`src/rtl/iterative_alu.sv`:
```
// Handshaked EX-stage ALU. Logic, add/sub, compare and shift ops finish in one
// cycle. MUL/MULHU (shift-add) and DIVU/REMU (restoring division) take WIDTH
// iteration cycles. A single 2*WIDTH product/remainder register is shared by
// both iterative units.
module iterative_alu #(
    parameter int WIDTH   = 32,
    parameter int SHAMT_W = $clog2(WIDTH)
) (
    input  logic               clk,
    input  logic               rst_n,
    input  logic               flush,
    input  logic               in_valid,
    output logic               in_ready,
    input  logic [WIDTH-1:0]   A,
    input  logic [WIDTH-1:0]   B,
    input  logic [SHAMT_W-1:0] shamt,
    input  logic [3:0]         ALU_operation,
    output logic               out_valid,
    input  logic               out_ready,
    output logic [WIDTH-1:0]   res,
    output logic               zero,
    output logic               carry,
    output logic               overflow,
    output logic               div_by_zero
);

    localparam logic [3:0] OP_AND   = 4'h0;
    localparam logic [3:0] OP_OR    = 4'h1;
    localparam logic [3:0] OP_ADD   = 4'h2;
    localparam logic [3:0] OP_XOR   = 4'h3;
    localparam logic [3:0] OP_NOR   = 4'h4;
    localparam logic [3:0] OP_SRL   = 4'h5;
    localparam logic [3:0] OP_SUB   = 4'h6;
    localparam logic [3:0] OP_SLTU  = 4'h7;
    localparam logic [3:0] OP_SLT   = 4'h8;
    localparam logic [3:0] OP_SLL   = 4'h9;
    localparam logic [3:0] OP_SRA   = 4'hA;
    localparam logic [3:0] OP_MUL   = 4'hB;
    localparam logic [3:0] OP_MULHU = 4'hC;
    localparam logic [3:0] OP_DIVU  = 4'hD;
    localparam logic [3:0] OP_REMU  = 4'hE;

    localparam logic [SHAMT_W-1:0] CNT_LAST = SHAMT_W'(WIDTH - 1);

    typedef enum logic [1:0] {
        IDLE = 2'd0,
        BUSY = 2'd1,
        DONE = 2'd2
    } state_t;

    state_t               state_reg, state_next;
    logic [3:0]           op_reg;
    logic [WIDTH-1:0]     mcand_reg;      // multiplicand (MUL) or divisor (DIV)
    logic [2*WIDTH-1:0]   prod_reg;       // {hi, lo}: product, or {remainder, quotient}
    logic [2*WIDTH-1:0]   prod_next;
    logic [SHAMT_W-1:0]   cnt_reg;
    logic [WIDTH-1:0]     res_reg;
    logic                 carry_reg;
    logic                 overflow_reg;
    logic                 dbz_reg;

    logic                 accept;
    logic                 accept_iter;
    logic                 accept_mul;
    logic                 accept_div;
    logic                 op_is_mul;
    logic                 cnt_last;

    logic [WIDTH:0]       sum_ext;
    logic [WIDTH-1:0]     diff;
    logic [WIDTH-1:0]     single_res;
    logic                 single_carry;
    logic                 single_ovf;

    logic [WIDTH:0]       mul_sum;
    logic [WIDTH:0]       div_shift;
    logic                 div_ge;
    logic [WIDTH-1:0]     div_trial;
    logic [WIDTH-1:0]     rem_next;
    logic [WIDTH-1:0]     iter_res;

    // flush suppresses an accept even when in_valid is high in IDLE
    assign in_ready    = (state_reg == IDLE);
    assign accept      = in_valid && in_ready && !flush;
    assign accept_mul  = (ALU_operation == OP_MUL)  || (ALU_operation == OP_MULHU);
    assign accept_div  = (ALU_operation == OP_DIVU) || (ALU_operation == OP_REMU);
    assign accept_iter = accept_mul || accept_div;
    assign op_is_mul   = (op_reg == OP_MUL) || (op_reg == OP_MULHU);
    assign cnt_last    = (cnt_reg == CNT_LAST);

    assign out_valid   = (state_reg == DONE);
    assign res         = res_reg;
    assign zero        = out_valid && (res_reg == '0);
    assign carry       = carry_reg;
    assign overflow    = overflow_reg;
    assign div_by_zero = dbz_reg;

    // Single-cycle result and flags straight from the input operands
    always_comb begin
        sum_ext      = {1'b0, A} + {1'b0, B};
        diff         = A - B;
        single_res   = '0;
        single_carry = 1'b0;
        single_ovf   = 1'b0;
        case (ALU_operation)
            OP_AND:  single_res = A & B;
            OP_OR:   single_res = A | B;
            OP_XOR:  single_res = A ^ B;
            OP_NOR:  single_res = ~(A | B);
            OP_ADD: begin
                single_res   = sum_ext[WIDTH-1:0];
                single_carry = sum_ext[WIDTH];
                single_ovf   = (A[WIDTH-1] == B[WIDTH-1]) && (sum_ext[WIDTH-1] != A[WIDTH-1]);
            end
            OP_SUB: begin
                single_res   = diff;
                single_carry = (A < B);
                single_ovf   = (A[WIDTH-1] != B[WIDTH-1]) && (diff[WIDTH-1] != A[WIDTH-1]);
            end
            OP_SLTU: single_res = {{(WIDTH-1){1'b0}}, (A < B)};
            OP_SLT:  single_res = {{(WIDTH-1){1'b0}}, ($signed(A) < $signed(B))};
            OP_SRL:  single_res = B >> shamt;
            OP_SLL:  single_res = B << shamt;
            OP_SRA:  single_res = $unsigned($signed(B) >>> shamt);
            default: single_res = '0;   // iterative ops and reserved opcode
        endcase
    end

    // One iteration step of the shift-add multiplier or restoring divider
    always_comb begin
        mul_sum   = {1'b0, prod_reg[2*WIDTH-1:WIDTH]}
                  + (prod_reg[0] ? {1'b0, mcand_reg} : {(WIDTH+1){1'b0}});
        div_shift = prod_reg[2*WIDTH-1:WIDTH-1];
        div_ge    = (div_shift >= {1'b0, mcand_reg});
        // when div_ge holds the difference is below the divisor, so WIDTH bits suffice
        div_trial = div_shift[WIDTH-1:0] - mcand_reg;
        rem_next  = div_ge ? div_trial : div_shift[WIDTH-1:0];
        if (op_is_mul) begin
            prod_next = {mul_sum, prod_reg[WIDTH-1:1]};
        end else begin
            prod_next = {rem_next, prod_reg[WIDTH-2:0], div_ge};
        end
        // MULHU and REMU read the high half, MUL and DIVU the low half
        if ((op_reg == OP_MULHU) || (op_reg == OP_REMU)) begin
            iter_res = prod_next[2*WIDTH-1:WIDTH];
        end else begin
            iter_res = prod_next[WIDTH-1:0];
        end
    end

    // Next-state logic; flush overrides every transition
    always_comb begin
        state_next = state_reg;
        case (state_reg)
            IDLE: if (accept) state_next = accept_iter ? BUSY : DONE;
            BUSY: if (cnt_last) state_next = DONE;
            DONE: if (out_ready) state_next = IDLE;
            default: state_next = IDLE;
        endcase
        if (flush) begin
            state_next = IDLE;
        end
    end

    // State register
    always_ff @(posedge clk) begin
        if (!rst_n) begin
            state_reg <= IDLE;
        end else begin
            state_reg <= state_next;
        end
    end

    // Operand capture, iteration and result/flag registers
    always_ff @(posedge clk) begin
        if (!rst_n) begin
            op_reg       <= '0;
            mcand_reg    <= '0;
            prod_reg     <= '0;
            cnt_reg      <= '0;
            res_reg      <= '0;
            carry_reg    <= 1'b0;
            overflow_reg <= 1'b0;
            dbz_reg      <= 1'b0;
        end else if (accept) begin
            op_reg       <= ALU_operation;
            cnt_reg      <= '0;
            mcand_reg    <= accept_mul ? A : B;
            prod_reg     <= {{WIDTH{1'b0}}, (accept_mul ? B : A)};
            res_reg      <= single_res;
            carry_reg    <= single_carry;
            overflow_reg <= single_ovf;
            dbz_reg      <= accept_div && (B == '0);
        end else if (state_reg == BUSY) begin
            prod_reg <= prod_next;
            cnt_reg  <= cnt_reg + 1'b1;
            if (cnt_last) begin
                res_reg <= iter_res;
            end
        end
    end

endmodule
```
`config.mk`:
```
export PLATFORM = ihp-sg13g2
export DESIGN_NAME = iterative_alu
export DESIGN_NICKNAME = d
export VERILOG_FILES = /design/src/rtl/iterative_alu.sv
export SDC_FILE = /design/constraint.sdc
export NUM_CORES = 1
export LEC_CHECK = 0
export BUFFER_PORTS_ARGS = -buffer_cell sg13g2_buf_2
export CAP_MARGIN = 10
export CORE_MARGIN = 25
export CORE_UTILIZATION = 50
export DETAILED_ROUTE_END_ITERATION = 10
export PLACE_DENSITY = 0.66
export SETUP_SLACK_MARGIN = 0.1
export SYNTH_ARGS = -nofsm -noshare
export SYNTH_HDL_FRONTEND = slang
export SYNTH_SLANG_ARGS = --single-unit
```
`constraint.sdc`:
```
create_clock -name clk -period 3.53 [get_ports clk]
set_input_delay 0.706 -clock clk [delete_from_list [all_inputs] [get_ports clk]]
set_output_delay 0.706 -clock clk [all_outputs]
set_load 0.02 [all_outputs]
```
==> results of run 1 <==
-- worst reg2reg max path: cells and delay by family, from the launching register on --
family,cells,stage delay (ps)
compound gates,9,1590
xor+xnor,1,140
buf+inv,1,140
flops,1,220
mux,1,240
simple gates,4,740
-- worst max-delay path by stage --
stage	start	to
finish	mcand_reg[0]	res[28]
global route	mcand_reg[1]	prod_reg[62]
CTS	prod_reg[0]	prod_reg[62]
detailed placement	B[0]	res[27]
global placement	B[1]	res[27]
floorplan	B[0]	res[26]
-- cells in the final DEF, fill, tap and decap left out, drive strengths merged, types with 32 or more instances in the layout --
cell type  instances
nand2b            88
xnor2            127
a22oi             88
o21ai            346
nand2            448
nor4              34
tiehi            142
a21o              55
inv              120
nor2b             69
mux2             133
nor2             497
nor3              65
dfrbpq           142
nand3             88
and2              69
a221oi            82
or2               32
buf              547
a21oi            401
xor2              62
-- per-layer routing --
metal	global-route usage [%]	part of all wire, %	up-vias
Metal1	-	-	12074
Metal5	0	0.29	-
Metal4	1.86	11	47
Metal3	20.2	42	1567
Metal2	33.4	47	11830
-- cell type report --
type	count	area (µm²)	share of cell area [%]
multi-input cells	2757	26800	65.7
flip-flops and latches	142	6960	17.0
repair buffers	498	3890	9.51
tie cells	142	1030	2.52
clock inverters	14	76.2	0.186
inverters	106	581	1.42
clock buffers	49	1500	3.68
-- per-stage QoR --
stage / std cells / area [µm²] / util (%)
floorplan: 3556 / 38600 / -
global placement: 3641 / 39300 / 52.7
detailed placement: 3641 / 39300 / 52.7
CTS: 3704 / 40800 / 54.8
global route: 3708 / 40900 / 54.9
finish: 3708 / 40900 / 54.9
-- cells by family after synthesis --
logic type             after synthesis  synth area share (%)
XOR/XNOR                           189                  7.31
flip-flops                         142                  18.5
buffers and inverters              515                  10.0
AO/OA/AOI/OAI                      972                  25.7
other                                1                0.0193
multiplexers                       138                  6.93
AND/OR/NAND/NOR                   1458                  31.5
-- repair_timing --
item,CTS,global route
gates resized for setup,0,1
hold buffers,0,0
setup endpoints to repair,0,9
setup buffers,0,4
-- report_power, final --
| part | switching [mW] | internal, mW |
|---|---|---|
| sequential | 0.0531 | 2.26 |
| combinational | 0.930 | 0.544 |
| clock | 0.613 | 1.36 |
| total | 1.60 | 4.16 |
==> impl_results.rst, run 1 <==
.. list-table::
   :header-rows: 1

   * - Metric
     - Value
   * - Yosys reg bits
     - 142
   * - Clock buffer count from CTS
     - 49
   * - Detailed-routed wire length on Metal3
     - 47.9 mm
   * - Full die area
     - 105000 µm²
   * - Wire length on Metal2
     - 52.6 mm
   * - Final Max Slew Viols
     - 0
   * - Residual antenna-violating net count after detailed routing
     - 0
   * - Net count of the finished layout
     - 3774
   * - Reg2reg path depth
     - 16
   * - Initial core utilization
     - 50.4%
   * - WL per Instance
     - 30.5 µm
   * - Routed vias/inst
     - 6.88
   * - Required time of the critical path
     - 3770 ps
   * - Synthesized netlist cell count
     - 3415
   * - Cell taking the most area after synthesis
     - sg13g2_dfrbpq_1
   * - Pre-CTS setup slack
     - 59.8 ps
   * - Sink of the worst hold path
     - mcand_reg[22]
   * - DP Wirelength
     - 94.8 mm
   * - Router iterations before antenna repair
     - 5
   * - Worst-Skew Late Latency
     - 390 ps
   * - Crit path setup slack, layout
     - 319 ps
   * - Remaining global-route overflow
     - 0
   * - Worst Hold Class
     - register to register
   * - All-layer global routing usage
     - 13.5%
   * - Die extent in x
     - 324 µm
   * - Setup-violating endpoint count in the final report
     - 0
   * - Aggregate negative setup slack
     - 0 ps
   * - Type of the setup path with the least slack
     - register to register
   * - Cell types with the highest counts after synthesis
     - 496 x sg13g2_nor2_1, 448 x sg13g2_nand2_1, 397 x sg13g2_a21oi_1
   * - Share of cells above drive strength 1
     - 5.23%
   * - Detailed Route WL
     - 113 mm
   * - Number of inserted diodes
     - 0
   * - Cell row count
     - 72
   * - Crit path DAT
     - 3450 ps
   * - Critical path buffers and inverters
     - 1
   * - Number of placed I/O pins
     - 116
   * - Top delay family on crit path
     - compound AO/OA/AOI/OAI gates
   * - Reported max-cap violation count
     - 0
   * - Startpoint of the tightest hold check path
     - mcand_reg[22]
   * - Design Power
     - 5.76 mW
   * - Hold depth
     - 2
   * - Predominant post-synthesis flop cell
     - sg13g2_dfrbpq_1
   * - Buffer depth of the longest clock path
     - 3
   * - DRC
     - 0
   * - Slowest cell on the critical path
     - sg13g2_a221oi_1
   * - Area inside the core boundary
     - 74500 µm²
   * - End of the worst register-to-register path
     - res[28]
   * - Avg Inst Size Synth
     - 11.0 µm²
   * - Number of warnings reported in the yosys synthesis log
     - 1
   * - Clock transition at the registers of the reported paths
     - 30 ps
   * - Setup crit start kind
     - register
   * - CTS tree
     - done
   * - Root Driver
     - sg13g2_buf_8
   * - Pin count of the biggest net entering global routing
     - 17
   * - Tapcell Cnt
     - 0
   * - Power per Cell Area
     - 141 nW/µm²
   * - Outcome
     - complete, but fails checks
   * - RSZ-0062 raised after global routing
     - false
   * - Layout filler cell count
     - 4564
   * - Sink Count
     - 142
   * - Number of library cell types mapped by synthesis
     - 37
   * - Largest cells by area after synthesis
     - sg13g2_dfrbpq_1 19%, sg13g2_a21oi_1 9.6%, sg13g2_nor2_1 9.6%, sg13g2_nand2_1 8.7%, sg13g2_o21ai_1 8.4%
   * - Maximum fanout encountered on the critical timing path
     - 6
   * - Final hold violations
     - 0
   * - Setup slack, reg-to-reg
     - 320 ps
   * - Max FFs per register
     - 64
   * - Die boundary height
     - 324 µm
   * - RePlAce Congestion
     - 0.633
   * - Number of DRC violations after detailed-routing iteration 0
     - 2403
   * - Most common cell in the synthesized netlist
     - sg13g2_nor2_1
   * - CP Depth
     - 16
   * - Cell Area, Synth
     - 37600 µm²
   * - Sort of element at the end of the critical path
     - register
   * - Launching point of the worst reg2reg path
     - mcand_reg[0]
   * - Maximum ir drop on the vdd rail
     - 4.65 mV
   * - Hold WS
     - 314 ps
   * - Area share of the largest cell type after synthesis
     - 18.5%
   * - Slowest cell delay on critical path
     - 300 ps
   * - Achievable frequency
     - 311 MHz
   * - Failing checks
     - max-fanout violations
   * - Post-synthesis sequential area ratio
     - 18.5%
   * - Shortest clock period the worst path allows after layout
     - 3210 ps
   * - Synth-to-layout area growth
     - 8.83%
   * - Most frequent cell on the critical path
     - sg13g2_a221oi_1
   * - H-tree level count
     - 5
   * - Wire length of the first global-routing pass
     - 168 mm
   * - Max-fanout violation count
     - 1
   * - Initial antenna violation count
     - 0
   * - Worst slew margin relative to its limit
     - 79.2%
   * - Metal4 wirelength from detailed routing
     - 12.1 mm
   * - Worst-Margin Slew
     - 520 ps
   * - Routed via count
     - 25518
   * - Number of global-route vias before repair
     - 23622
   * - Static leakage power
     - 2240 nW
   * - Post-route clock period utilization
     - 91.0%
   * - Fin Clk Skew
     - 15.3 ps
   * - Buffers on Ports
     - 115
   * - Critical path cell sequence
     - and2_1, a221oi_1, o21ai_1, and3_2, a221oi_1, buf_2, a221oi_1, a221oi_1, a22oi_1, or3_1, o21ai_1, a22oi_1, nor3_2, xnor2_1, mux4_1, a221oi_1
(Power assumes the default switching activity.)
==> inputs of run 2 (changes only) <==
- ABC_AREA: not set -> 1
==> run 2 against run 1 <==
Against the previous run: the flow still finishes with violations (max-fanout violations); first-iteration DRC count rose by 1.5%; highest routed layer unchanged; sequential power barely moved; core utilization rose by 1.4 points; largest power group unchanged; sequential cell count did not move; non-clock buffer count fell by 89; final area fell by 8.1%; critical path type is now input pin to register; worst hold slack got worse by 1.7 ps; final cell count fell by 1.7%.
==> impl_results.rst, run 2 <==
.. list-table::
   :header-rows: 1

   * - Metric
     - Value
   * - CTS tree
     - done
   * - Crit path DAT
     - 3530 ps (+80 ps)
   * - Post-route clock period utilization
     - 92.8% (+1.9 points)
   * - Achievable frequency
     - 305 MHz (-2.0%)
   * - Slowest cell on the critical path
     - sg13g2_nand3_1
   * - Post-layout util
     - 56.3% (+1.4 points)
   * - Maximum ir drop on the vdd rail
     - 7.54 mV (+62%)
   * - All-layer global routing usage
     - 13.3% (-0.23 points)
   * - Metal4 wirelength from detailed routing
     - 12.5 mm (+3.4%)
   * - Largest cells by area after synthesis
     - sg13g2_dfrbpq_1 21%, sg13g2_nand2_1 12%, sg13g2_a21oi_1 11%, sg13g2_o21ai_1 10%, sg13g2_nor2_1 7.3%
   * - Buffers on Ports
     - 115 (unchanged)
   * - Die extent in x
     - 310 µm (-4.2%)
   * - Number of global-route vias before repair
     - 21499 (-9.0%)
   * - Required time of the critical path
     - 3780 ps (about the same)
   * - Residual antenna-violating net count after detailed routing
     - 0 (unchanged)
   * - Most common cell in the synthesized netlist
     - sg13g2_nand2_1
   * - Final hold violations
     - 0 (unchanged)
   * - Sort of element at the end of the critical path
     - register
   * - Remaining global-route overflow
     - 0 (unchanged)
   * - Xor/xnor cell area share of the yosys netlist
     - 1.97% (-5.3 points)
   * - End of the worst register-to-register path
     - res[28]
   * - Most frequent cell on the critical path
     - sg13g2_nand2_2
   * - Top library cells by usage in the layout, fill and taps aside
     - 536 x sg13g2_nand2_1, 421 x sg13g2_a21oi_1, 402 x sg13g2_inv_1
   * - Synth-to-layout area growth
     - 10.8%
   * - DRC
     - 0 (unchanged)
   * - Outcome
     - complete, but fails checks
   * - Basic-gate share of the synthesized area counting and, or, nand and nor cells
     - 35.8% (+4.3 points)
   * - Power per Cell Area
     - 154 nW/µm² (+9.2%)
   * - Number of inserted diodes
     - 0 (unchanged)
   * - Number of placed I/O pins
     - 116 (unchanged)
   * - Initial antenna violation count
     - 0 (unchanged)
   * - Max-fanout violation count
     - 1 (unchanged)
   * - End of the critical path
     - res[30]
   * - DR top layer
     - Metal5
   * - Reported max-cap violation count
     - 0 (unchanged)
   * - Routed vias/inst
     - 6.52 (-5.3%)
   * - Startpoint of the tightest hold check path
     - cnt_reg[4]
   * - Launching point of the worst reg2reg path
     - mcand_reg[1]
   * - Synthesized netlist cell count
     - 3268 (-4.3%)
   * - Worst Hold Class
     - register to register
   * - Maximum fanout encountered on the critical timing path
     - 4 (-2)
   * - Final Max Slew Viols
     - 0 (unchanged)
   * - Cell row count
     - 68 (-5.6%)
   * - Setup crit start kind
     - input pin
   * - Initial core utilization
     - 50.8% (+0.37 points)
   * - Worst slew margin relative to its limit
     - 75.8% (-3.5 points)
   * - Final std cell area, no fill
     - 37600 µm² (-8.1%)
   * - Root Driver
     - sg13g2_buf_8
   * - Routed via count
     - 23756 (-6.9%)
   * - Cells after DPL
     - 3530 (-3.0%)
   * - Buffer depth of the longest clock path
     - 3 (unchanged)
   * - Net count of the finished layout
     - 3711 (-1.7%)
   * - Share of cells above drive strength 1
     - 10.8% (+5.5 points)
   * - Die boundary height
     - 310 µm (-4.2%)
   * - Router iterations before antenna repair
     - 5 (unchanged)
   * - DP Wirelength
     - 85.6 mm (-9.7%)
   * - Worst-Skew Late Latency
     - 380 ps (about the same)
   * - Proportion of synthesized area in mux cells
     - 1.93% (-5.0 points)
   * - Compound-Gate Fraction of Synth Area
     - 26.0% (+0.28 points)
   * - Crit path launch
     - A[1]
   * - Cell Area, Synth
     - 33900 µm² (-9.7%)
   * - Area share of the largest cell type after synthesis
     - 20.5% (+2.0 points)
   * - Clock transition at the registers of the reported paths
     - 30 ps (about the same)
   * - Number of DRC violations after detailed-routing iteration 0
     - 2438 (+1.5%)
   * - Number of warnings reported in the yosys synthesis log
     - 1 (unchanged)
   * - Area taken by flip-flops and latches
     - 6960 µm² (about the same)
   * - Cell types with the highest counts after synthesis
     - 552 x sg13g2_nand2_1, 425 x sg13g2_a21oi_1, 390 x sg13g2_inv_1
   * - Wire length of the first global-routing pass
     - 151 mm (-10%)
   * - Yosys reg bits
     - 142 (unchanged)
   * - Max FFs per register
     - 64 (unchanged)
   * - Setup-violating endpoint count in the final report
     - 0 (unchanged)
   * - Full die area
     - 96400 µm² (-8.2%)
   * - Wire length on Metal2
     - 47.0 mm (-11%)
   * - Failing checks
     - max-fanout violations
   * - Combined area of the multi-input logic cells
     - 22400 µm² (-16%)
   * - Setup slack, reg-to-reg
     - 250 ps (-70 ps)
   * - Predominant post-synthesis flop cell
     - sg13g2_dfrbpq_1
   * - Slowest cell delay on critical path
     - 140 ps (-160 ps)
   * - Avg Inst Size Synth
     - 10.4 µm² (-5.6%)
   * - RSZ-0062 raised after global routing
     - false
   * - Main combinational cell family by area after synthesis
     - simple AND/OR/NAND/NOR gates
   * - Type of the setup path with the least slack
     - input pin to register
   * - Detailed-routed wire length on Metal3
     - 42.5 mm (-11%)
   * - Layout filler cell count
     - 4123 (-9.7%)
   * - Placed Instance Area
     - 35400 µm² (-9.8%)
   * - Area inside the core boundary
     - 66700 µm² (-10%)
   * - WL per Instance
     - 28.1 µm (-7.7%)
   * - Clock buffer count from CTS
     - 49 (unchanged)
   * - Sink Count
     - 142 (unchanged)
   * - Reg2reg path depth
     - 37 (+21)
   * - RePlAce Congestion
     - 0.608 (-3.9%)
   * - Static leakage power
     - 1950 nW (-13%)
   * - Fin Clk Skew
     - 7.79 ps (-7.55 ps)
   * - H-tree level count
     - 5 (unchanged)
   * - Aggregate negative setup slack
     - 0 ps (unchanged)
   * - Number of hold buffers added after cts
     - 0 (unchanged)
   * - Cell taking the most area after synthesis
     - sg13g2_dfrbpq_1
   * - Detailed Route WL
     - 102 mm (-9.2%)
   * - Tapcell Cnt
     - 0 (unchanged)
   * - Number of library cell types mapped by synthesis
     - 38 (+2.7%)
   * - Post-synthesis sequential area ratio
     - 20.5% (+2.0 points)
   * - Pin count of the biggest net entering global routing
     - 17 (unchanged)
   * - Final std cells w/o fill
     - 3645 (-1.7%)
   * - Worst-Margin Slew
     - 608 ps (+87.3 ps)
   * - Shortest clock period the worst path allows after layout
     - 3280 ps (+65.9 ps)
   * - Commonest non-fill, non-tap cell in the layout
     - sg13g2_nand2_1
## run 2: changes by cell type after synthesis, sizes merged, moves of 32 or more
cell / change
and2: -57
nand3: +100
o21ai: +33
mux2: -97
nand2: +231
a221oi: -58
nor2b: -33
a21oi: +32
buf: -174
xor2: -40
a21o: -42
inv: +303
nor2: -149
xnor2: -103
## run 2: per-layer routing
| metal | GRT usage, % | up-vias |
|---|---|---|
| Metal1 | - | 11418 |
| Metal2 | 32.7 | 10784 |
| Metal3 | 19.9 | 1493 |
| Metal4 | 1.89 | 61 |
| Metal5 | 0 | - |
## run 2: worst min path at each step
stage	end	slack, ps	cells after the start
3_5_place_dp	cnt_reg[4]	300	2
5_1_grt	cnt_reg[4]	320	2
6_report	cnt_reg[4]	310	2
4_1_cts	cnt_reg[4]	310	2
3_3_place_gp	cnt_reg[4]	300	2
2_1_floorplan	cnt_reg[4]	280	2
## run 2: worst max-delay path, delay by kind of cell
kind	cells	cell delay (ps)
and+or+nand+nor	38	2340
buffers and inverters	3	240
AOI/OAI and AO/OA	3	240
## run 2: power by group
part,total [mW],internal (mW),switching (mW)
Combinational,1.47,0.487,0.981
Clock,1.98,1.36,0.625
Sequential,2.33,2.28,0.0459
Total,5.78,4.12,1.65
## run 2: repair_timing
action                                  in CTS  in global routing
resized for setup                            1                 45
gates cloned                                 0                  0
endpoints found under the setup margin      15                 55
setup buffers                                3                 49
pin swaps                                    1                 29
## run 2: logic make-up (layout without fill, tap and decap cells)
| family | count (synthesis) | in the layout |
|---|---|---|
| and+or+nand+nor | 1468 | 1468 |
| AOI/OAI and AO/OA | 930 | 930 |
| buffers and inverters | 645 | 881 |
| DFF | 142 | 142 |
| xor gates and xnor gates | 46 | 46 |
| muxes | 36 | 36 |
| other | 1 | 142 |
## run 2: layout make-up
cell class	count	area share, %
Timing Repair Buffer	409	8.73
Sequential cell	142	18.5
Inverter	409	6.14
Tie cell	142	2.74
Clock buffer	49	4.00
Clock inverter	14	0.203
Multi-Input combinational cell	2480	59.6
## run 2: per-stage QoR
stage	worst slack, ps	hold slack (ps)	total power, mW
global placement	36.6	297	3.70
CTS	115	311	5.71
global route	38.9	323	6.02
detailed placement	-83.4	304	3.72
floorplan	395	281	3.34
finish	253	313	5.78
==> inputs of run 3 (changes only) <==
- RECOVER_POWER: not set -> 100
==> run 3 against run 2 <==
Against the previous run: the flow still finishes with violations (max-fanout violations); sequential power barely moved; sequential share of layout area barely moved; power barely moved; fmax fell by 0.42%; final cell count did not move; combinational power barely moved; largest cell class unchanged.
==> impl_results.rst, run 3 (same netlist as run 2, synthesis figures left out) <==
.. list-table::
   :header-rows: 1

   * - Metric
     - Value
   * - Tapcell Cnt
     - 0 (unchanged)
   * - RePlAce Congestion
     - 0.608 (unchanged)
   * - Internal power consumption
     - 4.12 mW (-0.15%)
   * - Crit path DAT
     - 3540 ps (about the same)
   * - Type of the setup path with the least slack
     - register to register
   * - Router iterations before antenna repair
     - 5 (unchanged)
   * - Achievable frequency
     - 304 MHz (-0.42%)
   * - Root Driver
     - sg13g2_buf_8
   * - Worst slew margin relative to its limit
     - 76.9% (+1.2 points)
   * - Top library cells by usage in the layout, fill and taps aside
     - 538 x sg13g2_nand2_1, 422 x sg13g2_a21oi_1, 403 x sg13g2_inv_1
   * - Fin Clk Skew
     - 9.59 ps (+1.80 ps)
   * - Number of hold buffers added after cts
     - 0 (unchanged)
   * - Required time of the critical path
     - 3780 ps (about the same)
   * - Design Power
     - 5.77 mW (about the same)
   * - Maximum fanout encountered on the critical timing path
     - 4 (unchanged)
   * - Worst-Margin Slew
     - 578 ps (-29.5 ps)
   * - Routed vias/inst
     - 6.52 (+0.11%)
   * - Die extent in x
     - 310 µm (unchanged)
   * - Top delay family on crit path
     - simple AND/OR/NAND/NOR gates
   * - Critical path buffers and inverters
     - 2 (-1)
   * - Worst-Skew Late Latency
     - 380 ps (about the same)
   * - Post-layout util
     - 56.2% (-0.13 points)
   * - Full die area
     - 96400 µm² (unchanged)
   * - Layout filler cell count
     - 4145 (+0.53%)
   * - Number of global-route vias before repair
     - 21499 (unchanged)
   * - Wire length of the first global-routing pass
     - 151 mm (unchanged)
   * - Static leakage power
     - 1950 nW (about the same)
   * - Maximum ir drop on the vdd rail
     - 7.48 mV (-0.77%)
   * - Metal4 wirelength from detailed routing
     - 12.4 mm (-1.2%)
   * - Share of cells above drive strength 1
     - 9.55% (-1.2 points)
   * - Outcome
     - complete, but fails checks
   * - Detailed-routed wire length on Metal3
     - 42.7 mm (+0.54%)
   * - Buffers on Ports
     - 115 (unchanged)
   * - Number of DRC violations after detailed-routing iteration 0
     - 2274 (-6.7%)
   * - Failing checks
     - max-fanout violations
   * - Initial antenna violation count
     - 0 (unchanged)
   * - Remaining global-route overflow
     - 0 (unchanged)
   * - Setup-violating endpoint count in the final report
     - 0 (unchanged)
   * - Max-fanout violation count
     - 1 (unchanged)
   * - Detailed Route WL
     - 102 mm (-0.12%)
   * - Combined area of the multi-input logic cells
     - 22400 µm² (about the same)
   * - All-layer global routing usage
     - 13.3% (unchanged)
   * - Routed via count
     - 23781 (+0.11%)
   * - H-tree level count
     - 5 (unchanged)
   * - Reported max-cap violation count
     - 0 (unchanged)
   * - Sink Count
     - 142 (unchanged)
   * - Slowest cell delay on critical path
     - 260 ps (+120 ps)
   * - Die boundary height
     - 310 µm (unchanged)
   * - Post-route clock period utilization
     - 93.2% (+0.39 points)
   * - Sequential power share
     - 40.3% (about the same)
   * - Power per Cell Area
     - 154 nW/µm² (+0.14%)
   * - Crit path setup slack, layout
     - 239 ps (-13.9 ps)
   * - Slowest cell on the critical path
     - sg13g2_o21ai_1
   * - Clock buffer count from CTS
     - 49 (unchanged)
   * - Wire length on Metal2
     - 47.1 mm (about the same)
   * - Buffer depth of the longest clock path
     - 3 (unchanged)
   * - CTS tree
     - done
   * - Setup slack, reg-to-reg
     - 240 ps (about the same)
   * - Pre-CTS setup slack
     - -83.4 ps (unchanged)
   * - Residual antenna-violating net count after detailed routing
     - 0 (unchanged)
   * - Final hold violations
     - 0 (unchanged)
   * - Share of total power in combinational logic
     - 25.3% (about the same)
   * - Clock network fraction of total power
     - 34.3% (about the same)
   * - Initial core utilization
     - 50.8% (unchanged)
   * - DRC
     - 0 (unchanged)
   * - Area taken by flip-flops and latches
     - 6960 µm² (unchanged)
   * - Final Max Slew Viols
     - 0 (unchanged)
   * - Sort of element at the end of the critical path
     - register
   * - Cell row count
     - 68 (unchanged)
   * - Synth-to-layout area growth
     - 10.5%
   * - Max FFs per register
     - 64 (unchanged)
   * - Cells after DPL
     - 3530 (unchanged)
   * - Sw Share
     - 28.6% (+0.032 points)
   * - Final std cells w/o fill
     - 3645 (unchanged)
   * - DP Wirelength
     - 85.6 mm (unchanged)
   * - Commonest non-fill, non-tap cell in the layout
     - sg13g2_nand2_1
   * - Number of inserted diodes
     - 0 (unchanged)
   * - Number of placed I/O pins
     - 116 (unchanged)
   * - Net count of the finished layout
     - 3711 (unchanged)
   * - Sw Pwr
     - 1.65 mW (about the same)
   * - Aggregate negative setup slack
     - 0 ps (unchanged)
   * - WL per Instance
     - 28.1 µm (-0.12%)
   * - Most frequent cell on the critical path
     - sg13g2_nand2_2
   * - Worst Hold Class
     - register to register
   * - RSZ-0062 raised after global routing
     - false
   * - Pin count of the biggest net entering global routing
     - 17 (unchanged)
   * - Setup crit start kind
     - register
   * - Clock transition at the registers of the reported paths
     - 30 ps (about the same)
   * - Shortest clock period the worst path allows after layout
     - 3290 ps (+13.9 ps)
   * - Area inside the core boundary
     - 66700 µm² (unchanged)
run 3: cell count changes in the layout (fill, tap and decap cells not counted):
cell	before	now
sg13g2_inv_1	402	403
sg13g2_a21oi_2	12	11
sg13g2_inv_2	17	16
sg13g2_a21oi_1	421	422
sg13g2_buf_1	278	319
sg13g2_nand2_1	536	538
sg13g2_nand2_2	143	141
sg13g2_buf_2	124	83
run 3: metal layers:
metal	up-vias	part of all wire, %	track usage [%]
Metal1	11429	-	-
Metal2	10812	46	32.7
Metal3	1508	42	19.9
Metal4	32	12	1.89
Metal5	-	0.16	0
run 3: worst paths after layout:
kind,cells past startpoint,start,endpoint
setup reg to reg,37,mcand_reg[1],res[29]
hold reg to reg,2,cnt_reg[4],cnt_reg[4]
setup / recovery,37,mcand_reg[1],res[29]
hold / removal,2,cnt_reg[4],cnt_reg[4]
run 3: power groups by stage:
stage	clock, mW	sequential, mW	combinational (mW)
final	1.98	2.33	1.46
after global routing	2.08	2.33	1.61
after CTS	1.99	2.33	1.39
after detailed placement	0	2.34	1.38
after global placement	0	2.34	1.36
after floorplan	0	2.34	1.00
run 3: timing repair:
action	in CTS	in global routing
pin swaps	1	29
cloned	0	0
resized for setup	1	45
endpoints found under the setup margin	15	55
setup buffers	3	49
run 3: through the flow:
| step | hold slack (ps) | cell area (µm²) |
|---|---|---|
| 2_1_floorplan | 281 | 34900 |
| 3_3_place_gp | 297 | 35400 |
| 3_5_place_dp | 304 | 35400 |
| 4_1_cts | 311 | 37000 |
| 5_1_grt | 323 | 37500 |
| 6_report | 313 | 37500 |
run 3: cell type report:
class | count | share of cell area, %
Tie cell | 142 | 2.75
Multi-Input combinational cell | 2480 | 59.8
Clock inverter | 14 | 0.203
Inverter | 409 | 6.15
Timing Repair Buffer | 409 | 8.55
Sequential cell | 142 | 18.6
Clock buffer | 49 | 4.01
run 3: tightest hold or removal path: stages (launching register included):
cell             delay [ps]
sg13g2_dfrbpq_1         180
sg13g2_inv_1             40
sg13g2_a21oi_1           50
